File: src/rtl/reset_sequencer.sv
// Power-on / soft reset sequencer: lock-gated stretch, then staggered transport -> bus -> core release.
// Latency: 2-flop sync + STRETCH_CYCLES + 2*STAGGER_CYCLES edges; no backpressure, all outputs registered.
module reset_sequencer #(
  parameter int STRETCH_CYCLES  = 15,
  parameter int STAGGER_CYCLES  = 4,
  parameter int DEBOUNCE_CYCLES = 16
) (
  input  logic       CLK,
  input  logic       PORESETn,
  input  logic       PLL_LOCKED,
  input  logic       BUTTON_n,
  input  logic       SYSRESETREQ,
  input  logic       DBG_RESET_REQ,
  input  logic       CAUSE_CLR,
  output logic       TRANSPORT_RESETn,
  output logic       BUS_RESETn,
  output logic       CORE_RESETn,
  output logic       READY,
  output logic [2:0] RESET_CAUSE
);

  localparam int MAX_SQ = (STRETCH_CYCLES > STAGGER_CYCLES) ? STRETCH_CYCLES : STAGGER_CYCLES;
  localparam int MAX_P  = (MAX_SQ > DEBOUNCE_CYCLES) ? MAX_SQ : DEBOUNCE_CYCLES;
  localparam int CW     = $clog2(MAX_P + 1);

  localparam logic [CW-1:0] STRETCH_LD = CW'(STRETCH_CYCLES - 1);
  localparam logic [CW-1:0] STAGGER_LD = CW'(STAGGER_CYCLES - 1);
  localparam logic [CW-1:0] DB_LAST    = CW'(DEBOUNCE_CYCLES - 1);

  typedef enum logic [2:0] {
    WAIT_LOCK = 3'd0,
    STRETCH   = 3'd1,
    REL_BUS   = 3'd2,
    REL_CORE  = 3'd3,
    RUN       = 3'd4
  } state_t;

  logic          lock_s1, lock_s2;
  logic          btn_s1, btn_s2;
  logic          btn_pressed;
  logic [CW-1:0] db_cnt;

  state_t        state_q, state_d;
  logic [CW-1:0] cnt_q, cnt_d;
  logic          soft_q, soft_d;
  logic          trn_d, bus_d, core_d, rdy_d;
  logic [2:0]    cause_set;

  always_ff @(posedge CLK or negedge PORESETn) begin
    if (!PORESETn) begin
      lock_s1 <= 1'b0;
      lock_s2 <= 1'b0;
      btn_s1  <= 1'b1;
      btn_s2  <= 1'b1;
    end else begin
      lock_s1 <= PLL_LOCKED;
      lock_s2 <= lock_s1;
      btn_s1  <= BUTTON_n;
      btn_s2  <= btn_s1;
    end
  end

  // db_cnt counts consecutive samples that disagree with the current debounced level
  always_ff @(posedge CLK or negedge PORESETn) begin
    if (!PORESETn) begin
      btn_pressed <= 1'b0;
      db_cnt      <= '0;
    end else if (~btn_s2 == btn_pressed) begin
      db_cnt <= '0;
    end else if (db_cnt == DB_LAST) begin
      btn_pressed <= ~btn_s2;
      db_cnt      <= '0;
    end else begin
      db_cnt <= db_cnt + 1'b1;
    end
  end

  always_comb begin
    state_d   = state_q;
    cnt_d     = cnt_q;
    soft_d    = soft_q;
    trn_d     = TRANSPORT_RESETn;
    bus_d     = BUS_RESETn;
    core_d    = CORE_RESETn;
    rdy_d     = READY;
    cause_set = 3'b000;

    if (!lock_s2) begin
      state_d = WAIT_LOCK;
      cnt_d   = '0;
      soft_d  = 1'b0;
      trn_d   = 1'b0;
      bus_d   = 1'b0;
      core_d  = 1'b0;
      rdy_d   = 1'b0;
      if (state_q != WAIT_LOCK) cause_set[0] = 1'b1;
    end else if (btn_pressed && (state_q != WAIT_LOCK)) begin
      // held in STRETCH with a fresh count until the debounced release
      state_d      = STRETCH;
      cnt_d        = STRETCH_LD;
      soft_d       = 1'b0;
      trn_d        = 1'b0;
      bus_d        = 1'b0;
      core_d       = 1'b0;
      rdy_d        = 1'b0;
      cause_set[1] = 1'b1;
    end else if ((SYSRESETREQ || DBG_RESET_REQ) && (state_q == RUN)) begin
      state_d      = STRETCH;
      cnt_d        = STRETCH_LD;
      soft_d       = 1'b1;
      bus_d        = 1'b0;
      core_d       = 1'b0;
      rdy_d        = 1'b0;
      cause_set[2] = 1'b1;
    end else begin
      case (state_q)
        WAIT_LOCK: begin
          state_d = STRETCH;
          cnt_d   = STRETCH_LD;
        end
        STRETCH: begin
          trn_d = soft_q;
          if (cnt_q == '0) begin
            state_d = REL_BUS;
            cnt_d   = STAGGER_LD;
            trn_d   = 1'b1;
          end else begin
            cnt_d = cnt_q - 1'b1;
          end
        end
        REL_BUS: begin
          if (cnt_q == '0) begin
            state_d = REL_CORE;
            cnt_d   = STAGGER_LD;
            bus_d   = 1'b1;
          end else begin
            cnt_d = cnt_q - 1'b1;
          end
        end
        REL_CORE: begin
          if (cnt_q == '0) begin
            state_d = RUN;
            soft_d  = 1'b0;
            core_d  = 1'b1;
            rdy_d   = 1'b1;
          end else begin
            cnt_d = cnt_q - 1'b1;
          end
        end
        RUN: begin
          cnt_d = '0;
        end
        default: begin
          state_d = WAIT_LOCK;
          cnt_d   = '0;
          soft_d  = 1'b0;
          trn_d   = 1'b0;
          bus_d   = 1'b0;
          core_d  = 1'b0;
          rdy_d   = 1'b0;
        end
      endcase
    end
  end

  always_ff @(posedge CLK or negedge PORESETn) begin
    if (!PORESETn) begin
      state_q          <= WAIT_LOCK;
      cnt_q            <= '0;
      soft_q           <= 1'b0;
      TRANSPORT_RESETn <= 1'b0;
      BUS_RESETn       <= 1'b0;
      CORE_RESETn      <= 1'b0;
      READY            <= 1'b0;
      RESET_CAUSE      <= 3'b001;
    end else begin
      state_q          <= state_d;
      cnt_q            <= cnt_d;
      soft_q           <= soft_d;
      TRANSPORT_RESETn <= trn_d;
      BUS_RESETn       <= bus_d;
      CORE_RESETn      <= core_d;
      READY            <= rdy_d;
      // a cause raised on the same edge as a clear survives it
      RESET_CAUSE      <= (CAUSE_CLR ? 3'b000 : RESET_CAUSE) | cause_set;
    end
  end

endmodule

File: config.mk
export PLATFORM = asap7
export DESIGN_NAME = reset_sequencer
export DESIGN_NICKNAME = d
export VERILOG_FILES = /design/src/rtl/reset_sequencer.sv
export SDC_FILE = /design/constraint.sdc
export NUM_CORES = 1
export LEC_CHECK = 0
export BUFFER_PORTS_ARGS = -buffer_cell BUFx2_ASAP7_75t_R
export CAP_MARGIN = 20
export CORE_MARGIN = 1.5
export CORE_UTILIZATION = 53
export CORNER = BC
export DETAILED_ROUTE_END_ITERATION = 8
export PLACE_DENSITY_LB_ADDON = 0.3
export SLEW_MARGIN = 5
export SYNTH_ARGS = -nofsm -noshare
export SYNTH_HDL_FRONTEND = slang
export SYNTH_SLANG_ARGS = --single-unit
File: constraint.sdc
# times in ps, capacitances in fF
create_clock -name CLK -period 175 [get_ports CLK]
set_clock_uncertainty 15 [all_clocks]
set_input_delay 17.5 -clock CLK [delete_from_list [all_inputs] [get_ports CLK]]
set_output_delay 17.5 -clock CLK [all_outputs]
set_load 0.5 [all_outputs]
File: asap7_excerpts/config.mk
# Some lines of asap7/config.mk
# A value set with ?= is a default, which the design's own settings replace.
export DONT_USE_CELLS          = *x1p*_ASAP7* *xp*_ASAP7*
export DONT_USE_CELLS          += SDF* ICG*
export PLACE_DENSITY ?= 0.60
export MIN_ROUTING_LAYER       ?= M2
export MIN_CLK_ROUTING_LAYER   ?= M4
export MAX_ROUTING_LAYER       ?= M7
File: asap7_excerpts/tech.lef
# Some lines of asap7/lef/asap7_tech_1x_201209.lef
LAYER M2
  TYPE ROUTING ;
  DIRECTION HORIZONTAL ;
  WIDTH 0.018 ;
  PITCH 0.045 0.036 ;
END M2
LAYER M3
  TYPE ROUTING ;
  DIRECTION VERTICAL ;
  PITCH 0.036 ;
  WIDTH 0.018 ;
END M3
LAYER M4
  TYPE ROUTING ;
  DIRECTION HORIZONTAL ;
  PITCH 0.048 ;
  WIDTH 0.024 ;
END M4
LAYER M5
  TYPE ROUTING ;
  DIRECTION VERTICAL ;
  PITCH 0.048 ;
  WIDTH 0.024 ;
END M5
LAYER M6
  TYPE ROUTING ;
  DIRECTION HORIZONTAL ;
  PITCH 0.064 ;
  WIDTH 0.032 ;
END M6
LAYER M7
  TYPE ROUTING ;
  DIRECTION VERTICAL ;
  PITCH 0.064 ;
  WIDTH 0.032 ;
  TYPE ROUTING ;
  DIRECTION VERTICAL ;
END M7
# Some lines of asap7/lef/asap7sc7p5t_28_R_1x_220121a.lef
SITE asap7sc7p5t
  CLASS CORE ;
  SIZE 0.054 BY 0.270 ;
END asap7sc7p5t
File: asap7_excerpts/setRC.tcl
# Some lines of asap7/setRC.tcl
# kohm/um and fF/um, for estimates until the routed wires are extracted.
set_layer_rc -layer M2 -resistance 4.62311E-02 -capacitance 1.84542E-01
set_layer_rc -layer M3 -resistance 3.63251E-02 -capacitance 1.53955E-01
set_layer_rc -layer M4 -resistance 2.03083E-02 -capacitance 1.89434E-01
set_layer_rc -layer M5 -resistance 1.93005E-02 -capacitance 1.71593E-01
set_layer_rc -layer M6 -resistance 1.18619E-02 -capacitance 1.76146E-01
set_layer_rc -layer M7 -resistance 1.25311E-02 -capacitance 1.47030E-01
set_wire_rc -signal -resistance 3.23151E-02 -capacitance 1.73323E-01
set_wire_rc -clock -resistance 5.13971E-02 -capacitance 1.44549E-01
File: asap7_excerpts/cells.lib
/* Parts of the Liberty data used for synthesis and timing (excerpt, values as in the source).
   Cells: for some kinds of gate, the type with the most total area after synthesis (run 1). Some
   cells of the worst setup path after synthesis (run 1) are included. Delay tables are given for
   some arcs of that path. All files have the units and conditions of the first. Other cells,
   attributes and tables are omitted. */
/* asap7/lib/NLDM/asap7sc7p5t_AO_RVT_FF_nldm_211120.lib.gz */
library (asap7sc7p5t_AO_RVT_FF_nldm_211120) {
  delay_model : table_lookup;
  capacitive_load_unit (1,ff);
  leakage_power_unit : "1pW";
  time_unit : "1ps";
  voltage_unit : "1V";
  input_threshold_pct_fall : 50;
  input_threshold_pct_rise : 50;
  nom_temperature : 0;
  nom_voltage : 0.77;
  output_threshold_pct_fall : 50;
  output_threshold_pct_rise : 50;
  slew_lower_threshold_pct_fall : 10;
  slew_lower_threshold_pct_rise : 10;
  slew_upper_threshold_pct_fall : 90;
  slew_upper_threshold_pct_rise : 90;
  operating_conditions (PVT_0P77V_0C) {
    process : 1;
    temperature : 0;
    voltage : 0.77;
  }
  lu_table_template (delay_template_7x7_x1) {
    variable_1 : input_net_transition;
    variable_2 : total_output_net_capacitance;
  }
  cell (AO211x2_ASAP7_75t_R) {
    area : 0.23328;
    pin (Y) {
      direction : output;
      function : "(A1 * A2) + (B) + (C)";
      timing () {
        related_pin : "A1";
        timing_sense : positive_unate;
        timing_type : combinational;
        cell_rise (delay_template_7x7_x1) {
          index_1 ("5, 10, 20, 40, 80, 160, 320");
          index_2 ("1.44, 2.88, 5.76, 11.52, 23.04, 46.08, 92.16");
          values ( \
            "20.6643, 23.3756, 27.951, 36.0845, 51.555, 82.0846, 142.919", \
            "21.9543, 24.679, 29.2505, 37.3836, 52.8594, 83.3849, 144.219", \
            "24.9326, 27.627, 32.1979, 40.3299, 55.8024, 86.3276, 147.162", \
            "30.0757, 32.8025, 37.4103, 45.5674, 61.0224, 91.549, 152.391", \
            "37.5559, 40.2999, 44.9168, 53.1337, 68.7314, 99.3208, 160.133", \
            "48.0627, 51.0278, 55.7505, 63.9473, 79.4922, 110.321, 171.168", \
            "63.0897, 66.408, 71.4269, 79.835, 95.2807, 125.845, 187.06" \
          );
        }
      }
    }
    pin (A1) {
      direction : input;
      capacitance : 0.99904;
    }
    pin (A2) {
      direction : input;
      capacitance : 0.946684;
    }
    pin (B) {
      direction : input;
      capacitance : 0.903784;
    }
    pin (C) {
      direction : input;
      capacitance : 0.944065;
    }
  }
}
/* asap7/lib/NLDM/asap7sc7p5t_INVBUF_RVT_FF_nldm_220122.lib.gz */
library (asap7sc7p5t_INVBUF_RVT_FF_nldm_211120) {
  cell (INVx1_ASAP7_75t_R) {
    area : 0.04374;
    leakage_power () {
      value : 32.6162;
    }
    pin (Y) {
      direction : output;
      function : "!A";
    }
    pin (A) {
      direction : input;
      capacitance : 0.683716;
    }
  }
}
/* asap7/lib/NLDM/asap7sc7p5t_OA_RVT_FF_nldm_211120.lib.gz */
library (asap7sc7p5t_OA_RVT_FF_nldm_211120) {
  cell (OA21x2_ASAP7_75t_R) {
    area : 0.10206;
    leakage_power () {
      value : 118.393;
    }
    pin (Y) {
      direction : output;
      function : "(A1 * B) + (A2 * B)";
    }
    pin (A1) {
      direction : input;
      capacitance : 0.618357;
    }
    pin (A2) {
      direction : input;
      capacitance : 0.64849;
    }
    pin (B) {
      direction : input;
      capacitance : 0.636321;
    }
  }
}
/* asap7/lib/NLDM/asap7sc7p5t_SIMPLE_RVT_FF_nldm_211120.lib.gz */
library (asap7sc7p5t_SIMPLE_RVT_FF_nldm_250407) {
  lu_table_template (delay_template_7x7) {
    variable_1 : input_net_transition;
    variable_2 : total_output_net_capacitance;
  }
  cell (AND5x2_ASAP7_75t_R) {
    area : 0.2916;
    pin (Y) {
      direction : output;
      function : "(A * B * C * D * E)";
      timing () {
        related_pin : "E";
        timing_sense : positive_unate;
        timing_type : combinational;
        cell_rise (delay_template_7x7) {
          index_1 ("5, 10, 20, 40, 80, 160, 320");
          index_2 ("5.76, 11.52, 23.04, 46.08, 92.16, 184.32, 368.64");
          values ( \
            "35.9003, 44.987, 61.1572, 91.8857, 152.695, 274.155, 516.956", \
            "36.7176, 45.8078, 61.9676, 92.703, 153.517, 274.996, 517.848", \
            "37.9501, 47.04, 63.2101, 93.9456, 154.758, 276.242, 519.095", \
            "39.7124, 48.8193, 65.0136, 95.7728, 156.586, 278.061, 520.869", \
            "41.7991, 51.0256, 67.3478, 98.1788, 159.009, 280.44, 523.337", \
            "43.8943, 53.3024, 69.7457, 100.691, 161.687, 283.104, 525.983", \
            "44.7968, 54.7121, 71.6465, 102.9, 163.937, 285.655, 528.368" \
          );
        }
      }
    }
    pin (A) {
      direction : input;
      capacitance : 1.08663;
    }
    pin (B) {
      direction : input;
      capacitance : 1.0386;
    }
    pin (C) {
      direction : input;
      capacitance : 1.07039;
    }
    pin (D) {
      direction : input;
      capacitance : 1.03709;
    }
    pin (E) {
      direction : input;
      capacitance : 1.02537;
    }
  }
  cell (NOR3x1_ASAP7_75t_R) {
    area : 0.16038;
    pin (Y) {
      direction : output;
      function : "(!A * !B * !C)";
      timing () {
        related_pin : "C";
        timing_sense : negative_unate;
        timing_type : combinational;
        cell_fall (delay_template_7x7) {
          index_1 ("5, 10, 20, 40, 80, 160, 320");
          index_2 ("0.72, 1.44, 2.88, 5.76, 11.52, 23.04, 46.08");
          values ( \
            "9.46702, 11.3355, 14.909, 21.8087, 35.3605, 62.1878, 115.78", \
            "10.9553, 12.8397, 16.4296, 23.3485, 36.9095, 63.7837, 117.33", \
            "13.9144, 15.9371, 19.5794, 26.5266, 40.0999, 66.9701, 120.523", \
            "18.2195, 20.7894, 25.2913, 32.9213, 46.5685, 73.4591, 127.014", \
            "24.1915, 27.4813, 33.2726, 43.1563, 59.2209, 86.4875, 140.026", \
            "32.654, 36.8477, 44.2819, 57.0853, 78.0129, 111.281, 166.194", \
            "45.3002, 50.6553, 60.1457, 76.5479, 103.762, 147.212, 215.181" \
          );
        }
      }
    }
    pin (A) {
      direction : input;
      capacitance : 1.43523;
    }
    pin (B) {
      direction : input;
      capacitance : 1.39649;
    }
    pin (C) {
      direction : input;
      capacitance : 1.3572;
    }
  }
}
/* asap7/lib/NLDM/asap7sc7p5t_SEQ_RVT_FF_nldm_220123.lib */
library (asap7sc7p5t_SEQ_RVT_FF_nldm_220123) {
  cell (DFFASRHQNx1_ASAP7_75t_R) {
    area : 0.37908;
    leakage_power () {
      value : 190.671;
    }
    pin (QN) {
      direction : output;
      function : "IQN";
    }
    pin (CLK) {
      direction : input;
      capacitance : 0.503152;
    }
    pin (D) {
      direction : input;
      capacitance : 0.623429;
    }
    pin (RESETN) {
      direction : input;
      capacitance : 0.802909;
    }
    pin (SETN) {
      direction : input;
      capacitance : 1.16446;
    }
    ff (IQN,IQNN) {
      clear : "!SETN";
      clocked_on : "CLK";
      next_state : "!D";
      preset : "!RESETN";
    }
  }
}
Yosys cells after proc, flatten, opt, wreduce, memory -nomap -nowiden
Cells that the tools add are included.
{ "word_totals": {"register_bits": 25, "word_cells": 89, "inputBits": 7, "output_inout_bits": 7} }
{ "op_classes": {"add_sub_neg": 2, "n_mux": 41, "eq_ne": 15, "reduce_logical": 15, "bitwise_logic": 3} }
{ "op_table": {"columns": ["op", "n"], "rows": [
  ["two-way mux 5 bit", 7],
  ["two-way mux 3 bit", 7],
  ["two-way mux 1 bit", 20],
  ["inequality test 5 bit, second input constant", 4],
  ["case mux 3 bit (5 select lines)", 1],
  ["case mux 5 bit (3 select lines)", 1],
  ["OR reduction 4 bit", 3],
  ["inequality test 4 x 2 -> 1 bit, second input constant", 2],
  ["case mux 1 bit (2 select lines)", 4],
  ["AND reduction 2 bit", 4],
  ["equality test 3 x 2 -> 1 bit, second input constant", 2],
  ["adder 5 x 1 -> 5 bit, second input constant", 1],
  ["equality test 5 x 4 -> 1 bit, second input constant", 1],
  ["logical NOT 5 bit", 1],
  ["subtractor 5 x 1 -> 5 bit, second input constant", 1],
  ["inequality test 4 x 3 -> 1 bit, second input constant", 1],
  ["AND reduction 4 bit", 1],
  ["equality test 3 x 1 -> 1 bit, second input constant", 1],
  ["equality test 3 bit, second input constant", 1],
  ["logical NOT 3 bit", 1],
  ["inequality test 3 x 2 -> 1 bit, second input constant", 1],
  ["inequality test 3 bit, second input constant", 1],
  ["bitwise OR 3 bit", 1],
  ["nonzero test 3 bit", 1],
  ["other kinds (6)", 8]
]} }

Longest topological paths before layout
Gate-level depths: netlist (run 1).
{ "depth": {"ltp_word": 6, "depth_mapped": 5, "depth_no_buf": 4} }

Worst setup path before layout (run 1)
OpenSTA, ideal clock, no wires.
{ "synth_timing": {"path_type": "register to register", "from": "register cnt_q[0]", "to": "register state_q[1]", "path_stages_with_launch": 5, "arrival_time_ps": 148.2, "synth_period_minus_slack_ps": 177.9, "path_buffers": 0, "setup_ps": 14.7, "setup_slack_ps": -2.9, "required_ps": 145.3, "path_cell_list": "DFFASRHQNx1 > AND5x2 > NOR3x1 > OAI21x1 > AO211x2"} }
{ "synth_between": {"elab_chain_cells": 3, "elab_cells_between_ends": 5, "classes_between": "3 x eq/ne; 2 x reduce/logical"} }
{ "synth_rtl": {"columns": ["item", "line_no", "source"], "rows": [
  ["start: declaration", "44", "logic [CW-1:0] cnt_q, cnt_d;"],
  ["start signal: assignment", "178", "cnt_q <= cnt_d;"],
  ["logical NOT 5 bit (*)", "123, 132, 141", null],
  ["inequality test 5 bit (no source line)", null, null],
  ["AND reduction 4 bit (no source line) (*)", null, null],
  ["end signal: assignment", "177", "state_q <= state_d;"],
  ["end: declaration", "43", "state_t state_q, state_d;"]
]} }
Mark *: on every way between the ends. The rest lies on a longest branch, timed or not.
A chain may end at the register's enable or synchronous reset.

Worst setup path after layout (run 1)
{ "layout_timing": {"from": "register state_q[1]", "to": "register READY"} }
{ "layout_between": {"elab_chain_cells": 6, "elab_cells_between_ends": 16, "classes_between": "6 x eq/ne; 4 x mux; 6 x reduce/logical"} }
{ "layout_rtl": {"columns": ["item", "line_no", "source"], "rows": [
  ["equality test 3 bit, or another cell as far along", "107, 116", null],
  ["OR reduction 4 bit (no source line)", null, null],
  ["case mux 1 bit (2 select lines)", "116", "case (state_q)"],
  ["two-way mux 1 bit", "107", "end else if ((SYSRESETREQ || DBG_RESET_REQ) && (state_q == RUN)) begin"],
  ["two-way mux 1 bit", "97", "end else if (btn_pressed && (state_q != WAIT_LOCK)) begin"],
  ["two-way mux 1 bit", "88", "if (!lock_s2) begin"],
  ["end signal: assignment", "183", "READY <= rdy_d;"],
  ["end: declaration", "18", "output logic READY,"]
]} }
Parallel ways exist; a longest one is shown, timed or not.

Use of the excerpt's cells after synthesis (run 1)
{ "synth_cells_by_type": {"columns": ["lib_cell", "n", "total_area_um2"], "rows": [
  ["DFFASRHQNx1", 25, 9.477],
  ["OA21x2", 9, 0.919],
  ["INVx1", 17, 0.744],
  ["NOR3x1", 2, 0.321],
  ["AND5x2", 1, 0.292],
  ["AO211x2", 1, 0.233],
  ["types not in the excerpt (27)", 70, 7.334],
  ["total", 125, 19.318]
]} }

Slew, load and delay along the worst setup path after synthesis (run 1)
OpenSTA, ideal clock, no wires.
{ "synth_path_start": {"path_type": "register to register", "launch_clock_arrival_ps": 0.0} }
{ "synth_arcs": {"columns": ["lib_cell", "pins", "edges", "input_transition_ps", "load_fF", "arc_delay_ps", "out_arrival_ps"], "rows": [
  ["DFFASRHQNx1", "CLK -> QN", "rise -> rise", 0.0, 4.46, 50.1, 50.1],
  ["AND5x2", "E -> Y", "rise -> rise", 36.4, 6.94, 41.3, 91.3],
  ["NOR3x1", "C -> Y", "rise -> fall", 28.5, 2.22, 20.2, 111.5],
  ["OAI21x1", "A2 -> Y", "fall -> rise", 23.3, 1.60, 13.8, 125.3],
  ["AO211x2", "A1 -> Y", "rise -> rise", 18.4, 0.62, 22.9, 148.2]
]} }
{ "synth_capture": {"arrival_time_ps": 148.2, "required_ps": 145.3, "setup_slack_ps": -2.9} }

==> parameters.txt, run 1 <==
Parameter                              Value

Timing
  Total count of hold-check failures in the final report    0
  Setup violation total in the final timing report    4
  Relative slew slack    74.2%
  Period utilisation layout    103%
  Setup TNS after final layout    -8.36 ps
  Measured slew at the worst slew-check pin    82.5 ps
  Final slew viol count    0
  Final critical path time including I/O delays and setup    180 ps
  Setup repair after global routing missed its margin    yes
  Max Clock Freq    5570 MHz
  Worst setup margin    -4.54 ps

Clock tree
  TritonCTS sink count    25
  Clk root buf    BUFx2
  Skew-Pair Late Insertion Delay    38 ps
  Clock transition time at the flip-flop clock pins of the worst setup and hold paths    32 ps
  Cts bufs inserted    3
  Number of H-tree levels    1
  TritonCTS clock tree    done
  Number of buffers on the longest clock path    2

Detailed routing
  Via Count    1480
  # DRC    0
  Number of iterations in the first detailed-routing pass    4
  Average wire length per cell after detail routing    1.51 um
  Post-detailed-routing wire length    366 um
  M3 wirelength from detailed routing    187 um
  Wl on M2    129 um
  Number of nets with antenna violations after routing    0
  Number of DRC markers in iteration 0    29
  Via density per instance    6.12
  DR WL M4    42 um

Yosys
  Primary flip-flop cell chosen by synthesis mapping    DFFASRHQNx1
  Post-Syn Area per Cell    0.155 um^2
  Register bit total from synthesis    25
  Number of warnings printed during yosys synthesis    1
  Synthesized-area fraction occupied by xor and xnor cells    3.32%
  Async SR Flop Fraction    100%
  Cell Area, Synth    19.3 um^2
  Fraction of the mapped netlist area in compound gates    19.7%
  Adder-cell share of the synthesized area    0%
  Dominant combinational cell family by area after synthesis    simple AND/OR/NAND/NOR gates
  Post-Synthesis Cells    125
  Post-synthesis share of cell area spent on and, or, nand and nor gates    21.4%
  Post-synth cell types    33
  Seq/Total Area, Yosys    49.1%

Die
  # rows    21
  Floorplan die height    9.04 um
  Die width    9.04 um
  Effective utilization at floorplan    56.8%
  Total Die Area    81.7 um^2
  Total I/O pin count    14
  Core Footprint    34.0 um^2

Final layout
  FILL cells    156
  P&R area growth vs syn    33.4%
  Total Nets Final    208
  Number of non-filler instances in the completed layout    242
  Fraction of layout cells with a size suffix above 1    45.0%
  Most frequent cells in the layout    BUFx2, DFFASRHQNx1, TIEHIx1
  Antenna fix cells    0
  Most common library cell in the layout ignoring fill and taps    BUFx2

Setup path
  Largest stage delay on the critical path    47 ps
  Buf/Inv on CP    1
  Cells along the critical path    BUFx6f -> OA211x2 -> OA21x2 -> OR4x1 -> OAI21x1
  Crit path DAT    192 ps
  Category of the critical setup timing path    register to register
  Cell type of the slowest stage on the worst timing path    DFFASRHQNx1
  CP startpoint kind    register
  Start point of the critical path    state_q[1]$_DFFE_PN0P_
  Maximum fanout along the worst path    8
  Startpoint of the most critical register-to-register path    state_q[1]$_DFFE_PN0P_
  Kind of end point of the critical path    register
  CP required    187 ps
  Family with the most delay on the worst path    compound AO/OA/AOI/OAI gates

GRT
  Overall global routing resource usage    5.83%
  Wire length of the first global-routing pass    615 um
  Vias in the first global route    1386
  Global route total overflow    0
  Largest net degree at the start of global routing    26

Placement
  Port Buffer Count    13
  DP Wirelength    271 um
  Post-Place Cells    216
  Weighted congestion at the end of routability-driven global placement    0.515

Power and ir drop
  Reported leakage power    0.0133 uW
  Power per Cell Area    31600 mW/mm^2
  Worst-case vdd ir drop    0.00937 V

Min path
  Worst Hold Launch    DBG_RESET_REQ
  Worst Hold Class    input pin to register

Outcome
  Violations in the final reports    setup timing
  Status    complete, but fails checks

Job
  Max capacitance violation total    0
[final cells by class]
cell class              instances  area (um^2)  share of cell area (%)
clock buffers                   3        0.219                   0.848
repair buffers                 52         4.27                    16.6
tie cells                      25         1.09                    4.24
clock inverters                 1       0.0875                   0.339
multi-input cells              77         8.65                    33.5
inverters                      17        0.758                    2.94
well taps                      42         1.22                    4.75
flip-flops and latches         25         9.48                    36.8
[timing repair]
action,in CTS,in global routing
pin swaps,5,3
endpoints found under the setup margin,6,9
hold buffers,14,0
setup buffers,3,5
gates resized for setup,0,2
hold endpoints to repair,31,0
[registers in the layout, summed over array words and instances (netlist names), 3 cells and up]
| name | count |
|---|---|
| RESET_CAUSE | 3 |
| cnt_q | 5 |
| db_cnt | 5 |
| state_q | 3 |
[report_power, final]
group / internal (uW) / switching, uW / total (uW)
Sequential: 206 / 23.5 / 230
Clock: 27.7 / 69.4 / 97.1
Combinational: 263 / 224 / 488
Total: 497 / 317 / 814
[final timing paths]
kind / to / slack [ps] / cells past startpoint
max in group asynchronous: RESET_CAUSE[0]$_DFF_PN1_ / 96 / 4
max: READY$_DFFE_PN0P_ / -5 / 5
min in group asynchronous: cnt_q[0]$_DFFE_PN0P_ / 4 / 4
min reg2reg: btn_s2$_DFF_PN1_ / 18 / 1
max reg2reg: READY$_DFFE_PN0P_ / -5 / 5
min: state_q[2]$_DFFE_PN0P_ / 2 / 4
[cells in the mapped netlist, types with 2 or more instances]
cell	n	share of area [%]
OAI21x1	4	2.4
OR3x1	3	1.4
DFFASRHQNx1	25	49
AND3x1	6	2.7
AO21x1	6	2.7
OA21x2	9	4.8
BUFx3	2	0.91
AND2x2	7	3.2
XNOR2x2	3	2.5
BUFx2	2	0.75
NOR3x1	2	1.7
INVx1	17	3.8
AOI21x1	4	2.4
OA211x2	4	2.4
AND5x1	2	1.2
AO32x1	3	1.8
AND4x1	4	2.1
NOR2x1	4	1.8
OR2x2	2	0.91
NAND2x1	3	1.4
[kinds of logic after synthesis]
kind of cell           Yosys count
AND/OR/NAND/NOR                 39
other                            1
XOR/XNOR                         4
AO/OA/AOI/OAI                   34
flip-flops                      25
buffers and inverters           22
[worst min-delay path, delay by kind of cell]
family	cells	cell delay, ps
simple gates	2	22
buf+inv	1	11
compound gates	1	18
[per-layer routing]
layer	vias up	GRT usage, %	share of wire (%)
M1	560	-	-
M4	8	2.12	11
M6	0	0	0
M7	-	0	0
M5	0	1.23	1.9
M3	93	12.6	51
M2	819	12.3	35
[through the flow]
| step | total power [uW] | util [%] | setup WS (ps) | cell area [um^2] | hold WS [ps] |
|---|---|---|---|---|---|
| 6_report | 814 | 75.8 | -4.54 | 25.8 | 1.60 |
| 3_5_place_dp | 675 | 69.5 | -1.63 | 23.6 | 3.66 |
| 3_3_place_gp | 669 | 69.5 | -0.336 | 23.6 | 3.66 |
| 5_1_grt | 842 | 75.8 | -7.97 | 25.8 | 1.13 |
| 4_1_cts | 786 | 74.2 | -5.14 | 25.2 | 0.215 |
| 2_1_floorplan | 570 | - | 0.120 | 20.4 | -23.3 |
Note: power is estimated with default switching activity, not from simulation.
==> run 2: changes to the inputs <==
--- a/config.mk
+++ b/config.mk
@@ -11,7 +11,8 @@
 export CORE_UTILIZATION = 53
 export CORNER = BC
 export DETAILED_ROUTE_END_ITERATION = 8
-export PLACE_DENSITY_LB_ADDON = 0.3
+export PLACE_DENSITY = 0.77
+export RECOVER_POWER = 100
 export SLEW_MARGIN = 5
 export SYNTH_ARGS = -nofsm -noshare
 export SYNTH_HDL_FRONTEND = slang
==> run 2 against run 1 <==
The run still ends with setup timing unresolved; sequential power about the same; wire length unchanged; hold slack got worse by 0.31 ps; critical path type unchanged.
==> parameters.txt, run 2 (synthesized netlist as in run 1, its figures left out) <==
Parameter                              Value

Clock tree
  Number of buffers on the longest clock path    2 (unchanged)
  Clk root buf    BUFx2 (unchanged)
  Skew-Pair Late Insertion Delay    38 ps (about the same)
  TritonCTS sink count    25 (unchanged)
  Cts bufs inserted    3 (unchanged)
  Number of H-tree levels    1 (unchanged)
  Clock transition time at the flip-flop clock pins of the worst setup and hold paths    33 ps (was 32 ps)
  TritonCTS clock tree    done (unchanged)

Power and ir drop
  Clock power frac    11.9% (about the same)
  Worst-case vdd ir drop    0.00955 V (was 0.00937 V)
  Sequential fraction of design power    27.7% (was 28.2%)
  Power per Cell Area    32300 mW/mm^2 (was 31600 mW/mm^2)
  Fraction of power consumed by combinational cells    60.4% (was 59.9%)
  Reported leakage power    0.0132 uW (was 0.0133 uW)
  Sw Pwr    321 uW (was 317 uW)
  Internal power of the cells    510 uW (was 497 uW)
  Switching part of the total    38.6% (was 39.0%)

Final layout
  Antenna fix cells    0 (unchanged)
  P&R area growth vs syn    33.2% (was 33.4%)
  Top flop regs    cnt_q x5, db_cnt x5 (unchanged)
  Total Nets Final    206 (was 208)
  Fraction of layout cells with a size suffix above 1    44.4% (was 45.0%)
  Most frequent cells in the layout    BUFx2, DFFASRHQNx1, TIEHIx1 (unchanged)
  Number of non-filler instances in the completed layout    240 (was 242)
  Most common library cell in the layout ignoring fill and taps    BUFx2 (unchanged)

Timing
  Total count of hold-check failures in the final report    0 (unchanged)
  Max Clock Freq    5460 MHz (was 5570 MHz)
  Final slew viol count    0 (unchanged)
  Worst setup margin    -8.20 ps (was -4.54 ps)
  Period utilisation layout    105% (was 103%)
  Final critical path time including I/O delays and setup    183 ps (was 180 ps)
  Post-Route Hold Slack    1.29 ps (was 1.60 ps)
  Measured slew at the worst slew-check pin    81.5 ps (was 82.5 ps)
  Setup TNS after final layout    -21.6 ps (was -8.36 ps)
  Setup repair after global routing missed its margin    yes (unchanged)
  Relative slew slack    74.5% (was 74.2%)
  Setup violation total in the final timing report    4 (unchanged)

Setup path
  Kind of end point of the critical path    register (unchanged)
  Category of the critical setup timing path    register to register (unchanged)
  Largest stage delay on the critical path    48 ps (was 47 ps)
  Maximum fanout along the worst path    9 (was 8)
  Reg2reg setup slack    -8 ps (was -5 ps)
  CP required    187 ps (about the same)
  Reg2reg path depth    5 (unchanged)
  Cells along the critical path    BUFx6f -> OA211x2 -> OA21x2 -> OR4x1 -> OAI21x1 (unchanged)
  Crit path DAT    195 ps (was 192 ps)
  CP startpoint kind    register (unchanged)
  Cell type of the slowest stage on the worst timing path    DFFASRHQNx1 (unchanged)

GRT
  Overall global routing resource usage    5.84% (was 5.83%)
  Global route total overflow    0 (unchanged)
  Wire length of the first global-routing pass    611 um (was 615 um)
  Vias in the first global route    1380 (was 1386)
  Largest net degree at the start of global routing    26 (unchanged)

Placement
  DP Wirelength    255 um (was 271 um)
  Port Buffer Count    13 (unchanged)
  Weighted congestion at the end of routability-driven global placement    0.510 (was 0.515)
  Placement Setup Slack    -2.73 ps (was -1.63 ps)
  Post-Place Cells    217 (was 216)

Detailed routing
  Post-detailed-routing wire length    366 um (unchanged)
  Number of iterations in the first detailed-routing pass    4 (unchanged)
  # DRC    0 (unchanged)
  Via Count    1453 (was 1480)
  Via density per instance    6.05 (was 6.12)
  Number of DRC markers in iteration 0    64 (was 29)
  Number of nets with antenna violations after routing    0 (unchanged)
  Average wire length per cell after detail routing    1.53 um (was 1.51 um)

Min path
  Number of instances on the worst hold path    4 (unchanged)
  Worst Hold Class    input pin to register (unchanged)

Die
  Core Footprint    34.0 um^2 (unchanged)
  Effective utilization at floorplan    56.8% (unchanged)
  Die width    9.04 um (unchanged)
  Total I/O pin count    14 (unchanged)
  # rows    21 (unchanged)
  Total Die Area    81.7 um^2 (unchanged)
  Floorplan die height    9.04 um (unchanged)

Job
  Max capacitance violation total    0 (unchanged)

Outcome
  Violations in the final reports    setup timing (unchanged)
  Status    complete, but fails checks (unchanged)
## run 2: cell types whose count changed in the layout (fill, tap and decap cells not counted), sizes merged
| cell | previous run | this run |
|---|---|---|
| BUF | 55 | 53 |
## run 2: critical path, delay by kind of cell (launching register included)
kind,cells,cell delay [ps]
AND/OR/NAND/NOR,1,29
AO/OA/AOI/OAI,3,61
buffers and inverters,1,19
flip-flops,1,48
## run 2: metrics by stage
step           util [%]  total power (uW)  instance area, um^2
4_1_cts            74.4               812                 25.3
3_5_place_dp       69.8               684                 23.7
6_report           75.7               832                 25.7
3_3_place_gp       69.8               680                 23.7
2_1_floorplan         -               570                 20.4
5_1_grt            75.7               858                 25.7
## run 2: cell type report
class / count / area (um^2)
flip-flops and latches: 25 / 9.48
multi-input cells: 77 / 8.72
fillers: 151 / 8.25
repair buffers: 50 / 4.14
well taps: 42 / 1.22
tie cells: 25 / 1.09
inverters: 17 / 0.758
clock buffers: 3 / 0.219
clock inverters: 1 / 0.102
## run 2: power by group through the flow
stage / Sequential (uW) / Combinational [uW] / Clock, uW
2_1_floorplan: 242 / 328 / 0
3_3_place_gp: 236 / 444 / 0
3_5_place_dp: 237 / 447 / 0
4_1_cts: 231 / 480 / 101
5_1_grt: 232 / 520 / 106
6_report: 230 / 502 / 99.1
## run 2: metal layers
metal | up-vias | global-route usage (%) | routed length, um
M1 | 555 | - | -
M2 | 793 | 12.2 | 123
M3 | 97 | 12.3 | 189
M4 | 8 | 2.07 | 42
M5 | 0 | 1.82 | 10
M6 | 0 | 0 | 0
M7 | - | 0 | 0
## run 2: timing repair
action                                  4_1_cts  5_1_grt
setup buffers                                 3        2
endpoints found under the setup margin        9       10
hold buffers                                 13        1
cloned                                        0        0
pin swaps                                     2        5
resized for setup                             2        2
endpoints found under the hold margin        30        1
## run 2: worst paths after layout
check                                            to                   start
setup / recovery                  READY$_DFFE_PN0P_  state_q[1]$_DFFE_PN0P_
hold / removal               state_q[2]$_DFFE_PN0P_             SYSRESETREQ
setup reg to reg                  READY$_DFFE_PN0P_  state_q[1]$_DFFE_PN0P_
hold reg to reg                   lock_s2$_DFF_PN0_       lock_s1$_DFF_PN0_
max in group asynchronous  RESET_CAUSE[0]$_DFF_PN1_                PORESETn
min in group asynchronous       db_cnt[3]$_DFF_PN0_                PORESETn
